===== src/rtl/gpu_ucode_sequencer.sv =====
// GPU micro-op sequencer: fetches uops from the ucode ROM, executes them on a 64x16
// register file and drives the VRAM read and framebuffer write handshakes.
module gpu_ucode_sequencer #(
  parameter int         OP_W     = 5,
  parameter int         PC_W     = 8,
  parameter logic [5:0] R_VADDR  = 6'd0,
  parameter logic [5:0] R_VDATA  = 6'd1,
  parameter logic [5:0] R_VSHL4  = 6'd2,
  parameter logic [5:0] R_BH     = 6'd3,
  parameter logic [5:0] R_BL     = 6'd4,
  parameter logic [5:0] R_FBADDR = 6'd5
) (
  input  logic            iClock,
  input  logic            iReset,
  input  logic            iEnable,
  output logic [PC_W-1:0] oUopAddr,
  input  logic [OP_W+17:0] iUop,
  output logic            oVmemReq,
  output logic [15:0]     oVmemAddr,
  input  logic            iVmemAck,
  input  logic [7:0]      iVmemData,
  output logic            oFbWrite,
  output logic [15:0]     oFbAddr,
  output logic [15:0]     oFbData,
  input  logic            iFbReady,
  output logic            oZero,
  output logic            oIllegal
);

  typedef enum logic [1:0] {IDLE, RUN, WAIT_VMEM, WAIT_FB} state_t;

  state_t          state, state_nxt;
  logic [PC_W-1:0] pc, pc_nxt, jtgt;
  logic [15:0]     rf [64];
  logic            zero, illegal_q, illegal;
  logic            wr_en, z_en;
  logic [5:0]      wr_idx, dst, srca, srcb;
  logic [15:0]     wr_val, lit;
  logic [OP_W-1:0] op;

  // R_VSHL4 is not storage: it presents vmem_data shifted up one nibble.
  function automatic logic [15:0] rd(input logic [5:0] idx);
    if (idx == R_VSHL4) return {4'h0, rf[R_VDATA][7:0], 4'h0};
    return rf[idx];
  endfunction

  assign op   = iUop[OP_W+17:18];
  assign dst  = iUop[17:12];
  assign srca = iUop[11:6];
  assign srcb = iUop[5:0];
  assign lit  = {4'h0, iUop[11:0]};
  assign jtgt = iUop[PC_W-1:0];

  always_comb begin
    state_nxt = state;
    pc_nxt    = pc;
    wr_en     = 1'b0;
    wr_idx    = dst;
    wr_val    = '0;
    z_en      = 1'b0;
    illegal   = 1'b0;
    case (state)
      IDLE: if (iEnable) state_nxt = RUN;
      RUN: begin
        pc_nxt    = pc + PC_W'(1);
        state_nxt = iEnable ? RUN : IDLE;
        case (op)
          OP_W'(0):  ;
          OP_W'(1):  begin wr_en = 1'b1; wr_val = lit; end
          OP_W'(2):  begin wr_en = 1'b1; wr_val = rd(srca); end
          OP_W'(3):  begin wr_en = 1'b1; z_en = 1'b1; wr_val = rd(srca) + rd(srcb); end
          OP_W'(4):  begin wr_en = 1'b1; z_en = 1'b1; wr_val = rd(dst) + lit; end
          OP_W'(5):  begin wr_en = 1'b1; z_en = 1'b1; wr_val = rd(srca) - rd(srcb); end
          OP_W'(6):  begin wr_en = 1'b1; z_en = 1'b1; wr_val = rd(dst) - lit; end
          OP_W'(7):  begin wr_en = 1'b1; z_en = 1'b1; wr_val = rd(srca) & rd(srcb); end
          OP_W'(8):  if (zero)  pc_nxt = jtgt;
          OP_W'(9):  if (!zero) pc_nxt = jtgt;
          OP_W'(10): pc_nxt = jtgt;
          // Memory ops park on their own PC until the handshake completes.
          OP_W'(11): begin pc_nxt = pc; state_nxt = WAIT_VMEM; end
          OP_W'(12): begin pc_nxt = pc; state_nxt = WAIT_FB; end
          OP_W'(13): begin
            wr_en  = 1'b1;
            z_en   = 1'b1;
            wr_idx = R_FBADDR;
            wr_val = rf[R_FBADDR] + 16'd1;
          end
          default:   illegal = 1'b1;
        endcase
      end
      WAIT_VMEM: if (iVmemAck) begin
        wr_en     = 1'b1;
        wr_idx    = R_VDATA;
        wr_val    = {8'h00, iVmemData};
        pc_nxt    = pc + PC_W'(1);
        state_nxt = iEnable ? RUN : IDLE;
      end
      WAIT_FB: if (iFbReady) begin
        pc_nxt    = pc + PC_W'(1);
        state_nxt = iEnable ? RUN : IDLE;
      end
      default: state_nxt = IDLE;
    endcase
  end

  always_ff @(posedge iClock or posedge iReset) begin
    if (iReset) begin
      state     <= IDLE;
      pc        <= '0;
      zero      <= 1'b0;
      illegal_q <= 1'b0;
      for (int i = 0; i < 64; i++) rf[i] <= '0;
    end else begin
      state     <= state_nxt;
      pc        <= pc_nxt;
      illegal_q <= illegal;
      if (z_en) zero <= (wr_val == 16'd0);
      if (wr_en && wr_idx != R_VSHL4) rf[wr_idx] <= wr_val;
    end
  end

  // Requests decode straight from state so an async reset drops them at once.
  assign oUopAddr  = pc;
  assign oVmemReq  = (state == WAIT_VMEM);
  assign oVmemAddr = rf[R_VADDR];
  assign oFbWrite  = (state == WAIT_FB);
  assign oFbAddr   = rf[R_FBADDR];
  assign oFbData   = {rf[R_BH][7:0], rf[R_BL][7:0]};
  assign oZero     = zero;
  assign oIllegal  = illegal_q;

endmodule


===== config.mk =====
export PLATFORM = asap7
export DESIGN_NAME = gpu_ucode_sequencer
export DESIGN_NICKNAME = d
export VERILOG_FILES = /design/src/rtl/gpu_ucode_sequencer.sv
export SDC_FILE = /design/constraint.sdc
export NUM_CORES = 2
export LEC_CHECK = 0
export BUFFER_PORTS_ARGS = -buffer_cell BUFx2_ASAP7_75t_R
export CAP_MARGIN = 20
export CELL_PAD_IN_SITES_DETAIL_PLACEMENT = 1
export CELL_PAD_IN_SITES_GLOBAL_PLACEMENT = 2
export CORE_MARGIN = 1.5
export CORE_UTILIZATION = 39
export CORNER = BC
export DETAILED_ROUTE_END_ITERATION = 16
export GPL_ROUTABILITY_DRIVEN = 0
export PLACE_DENSITY_LB_ADDON = 0.1
export REMOVE_ABC_BUFFERS = 1
export SETUP_SLACK_MARGIN = 15.0
export SYNTH_ARGS = -nofsm -noshare
export SYNTH_HDL_FRONTEND = slang
export SYNTH_SLANG_ARGS = --single-unit

===== constraint.sdc =====
# times in ps, capacitances in fF
create_clock -name iClock -period 2190 [get_ports iClock]
set_input_delay 219 -clock iClock [delete_from_list [all_inputs] [get_ports iClock]]
set_output_delay 219 -clock iClock [all_outputs]
set_load 1 [all_outputs]

==> results.py <==
metrics = {
    "outcome": {
        "status": "finished, violations left",
        "violations": "slew limit",
    },
    "sta": {
        "relSlewSlack_pct": -5.60,
        "rsz0062_at_grt": "false",
        "final.setup.tns_ps": 0,
        "fin_crit_sh_pct": 55.2,
        "maxSlewViolCount": 31,
        "finClkSkew_ps": 13.1,
        "layout_setup_ws_ps": 982,
        "max_slew.worst_pin.slew_ps": 338,
        "fin_crit_ps": 1208,
        "max_freq_ghz": 0.828,
        "finalHoldViolCount": 0,
        "setup_viol": 0,
    },
    "drt": {
        "dr_wl_m4_um": 8350,
        "dr.pass1.iters": 6,
        "drt_iter0_drc": 3369,
        "vias": 108492,
        "wirelength_um": 54300,
        "wirelength_m2_um": 19000,
        "vias_per_cell": 9.92,
        "wl_m3_um": 25300,
        "drc_errors": 0,
        "wl_per_cell_um": 4.96,
        "antenna_left": 0,
    },
    "setup_path": {
        "cp.arrival_ps": 1286,
        "worstPathRequired_ps": 2268,
        "r2r-start": "rf[742]",
        "cpMostUsedCell": "OA21x2",
        "path_class": "input port to flip-flop",
        "slowest_delay_ps": 57,
        "crit_start": "iUop[12]",
        "worstPathMaxFanout": 77,
        "start_kind": "input port",
        "endpoint_kind": "flip-flop",
        "slowest_stage": "AND2x2",
    },
    "cts": {
        "cts_root_buffer": "BUFx16f",
        "clkLatencyLatePin_ps": 102,
        "htreeDepth": 3,
        "cts-buffers-inserted": 71,
        "cts.clk_slew.worst_paths_ps": 12,
        "cts.path.max_buffers": 4,
        "postCtsHoldBufs": 0,
        "clock_sink_count": 1020,
        "ctsResizeCount": 0,
        "cts_tree": "done",
        "cts_setup_buffers": 0,
    },
    "global_routing": {
        "grt_first_pass_wirelength_um": 70900,
        "grt_use_total_pct": 18.1,
        "overflow": 0,
        "grt_max_degree": 98,
        "grt_pass1_vias": 88293,
    },
    "logic_synthesis": {
        "yosys.area_share.simple_pct": 26.4,
        "yosys_warnings": 1,
        "synthAdderAreaFrac_pct": 0.248,
        "synthDistinctLibCells": 46,
        "syn_area_mm2": 0.00120,
        "syn_inst": 9908,
        "synthFlopType": "DFFASRHQNx1",
        "synth-xor-area-share_pct": 0.905,
        "synth.area.top_cells": "DFFASRHQNx1, NAND2x1, OA211x2",
        "synth-compound-area-share_pct": 31.5,
        "synth_seq_area_share_pct": 32.1,
        "synth-async-reset-ratio_pct": 100,
        "synth_comb_area_leader": "compound AO/OA/AOI/OAI gates",
        "yosys.area.top_type": "DFFASRHQNx1",
        "synth_seq_cells": 1020,
        "synth_common_cells": "NAND2x1, OA211x2, DFFASRHQNx1, BUFx2, AO21x1",
        "synth_top_area_share_pct": 32.1,
        "synth.avg_cell_area_um2": 0.122,
        "yosysMostFrequentCell": "NAND2x1",
    },
    "die": {
        "dieArea_mm2": 0.00343,
        "fp.dieH_um": 58.6,
        "ios": 96,
        "core_mm2": 0.00308,
        "num_rows": 205,
        "die_w_um": 58.6,
        "initial_utilization_pct": 39.2,
    },
    "placed_design": {
        "dp_cells": 10811,
        "portBuffers": 95,
        "dp_slack_ps": 1020,
        "dp_hpwl_um": 35900,
    },
    "pwr": {
        "total_leakage_power_uw": 0.767,
        "ir_worst_vdd_uv": 828,
        "total_power_uw": 2150,
        "p_per_area_mw_per_mm2": 1710,
    },
    "layout": {
        "drive_above_1_share_pct": 31.1,
        "syn_to_final_growth_pct": 4.34,
        "layout.cells.non_filler": 10936,
        "antennaDiodeCount": 0,
        "fin_util_pct": 40.9,
        "layout.nets": 10312,
    },
    "worst_hold_path": {
        "hold_class": "flip-flop to flip-flop",
        "min_from": "oUopAddr[1]",
    },
    "run": {
        "maxCapViolCount": 0,
    },
}
==> metrics by stage <==
stage / hold WS (ps) / area [um2]
2_1_floorplan: 43.1 / 1170
6_report: 47.4 / 1260
5_1_grt: 48.4 / 1260
4_1_cts: 46.9 / 1260
3_3_place_gp: 46.7 / 1220
3_5_place_dp: 46.4 / 1220
==> cell usage in the layout, fill, tap and decap left out, types with 81 or more instances in the layout <==
cell type and instances:
AND2x2 518, AND3x1 178, AO21x1 921, AO221x1 81
AOI21x1 193, BUFx2 99, BUFx3 138, DFFASRHQNx1 1020
INVx1 724, NAND2x1 1765, NOR2x1 384, OA211x2 1221
OA21x2 757, OR2x2 137, OR3x1 476, TIEHIx1 1020
==> layout make-up <==
class,instances,area [um2]
fillers,19391,1820
multi-input cells,7149,711
flip-flops and latches,1020,387
tie cells,1020,44.6
clock buffers,108,36.5
inverters,735,32.5
repair buffers,274,26.3
well taps,617,18.0
clock inverters,13,1.39
==> flip-flops by register name (all words and copies together) (netlist names) <==
| name | cells |
|---|---|
| oFbData | 16 |
| oVmemAddr | 16 |
| oUopAddr | 8 |
| oFbAddr | 16 |
| oZero | 1 |
| oIllegal | 1 |
| state | 2 |
| rf | 960 |
==> power breakdown <==
group          switching, uW  total [uW]  internal (uW)
clock                    298         794            496
combinational            383         692            308
sequential              71.6         663            591
total                    753        2150           1390
==> layer usage <==
| layer | track usage (%) | vias up | share of wire, % |
|---|---|---|---|
| M1 | - | 33920 | - |
| M4 | 8.64 | 776 | 15 |
| M5 | 3.54 | 24 | 3.0 |
| M7 | 0 | - | 0 |
| M3 | 35.8 | 9468 | 47 |
| M2 | 40.9 | 64302 | 35 |
| M6 | 0 | 2 | 0.024 |
==> kinds of logic (layout without fill, tap and decap cells) <==
| kind of cell | count (synthesis) | in the layout |
|---|---|---|
| xor gates and xnor gates | 68 | 68 |
| adders and majority gates | 20 | 20 |
| AOI/OAI and AO/OA | 3467 | 3467 |
| DFF | 1020 | 1020 |
| and+or+nand+nor | 3594 | 3594 |
| buffers and inverters | 1738 | 1130 |
| other | 1 | 1020 |
==> critical path, delay by kind of cell <==
| family | cells | cell delay [ps] |
|---|---|---|
| buffers and inverters | 6 | 221 |
| XOR/XNOR | 3 | 80 |
| AO/OA/AOI/OAI | 10 | 242 |
| AND/OR/NAND/NOR | 6 | 169 |
| adder cells (fa/ha/maj) | 4 | 79 |
==> path summary, 6_finish.rpt <==
path                       cells past startpoint  slack [ps]           to
hold reg to reg                                1          47  oUopAddr[1]
hold / removal                                 1          47  oUopAddr[1]
setup reg to reg                              25        1416      rf[223]
max in group asynchronous                      6        1646      rf[330]
setup / recovery                              29         982      rf[223]
min in group asynchronous                      2         133      rf[556]
Note: power is estimated with default switching activity, not from simulation.
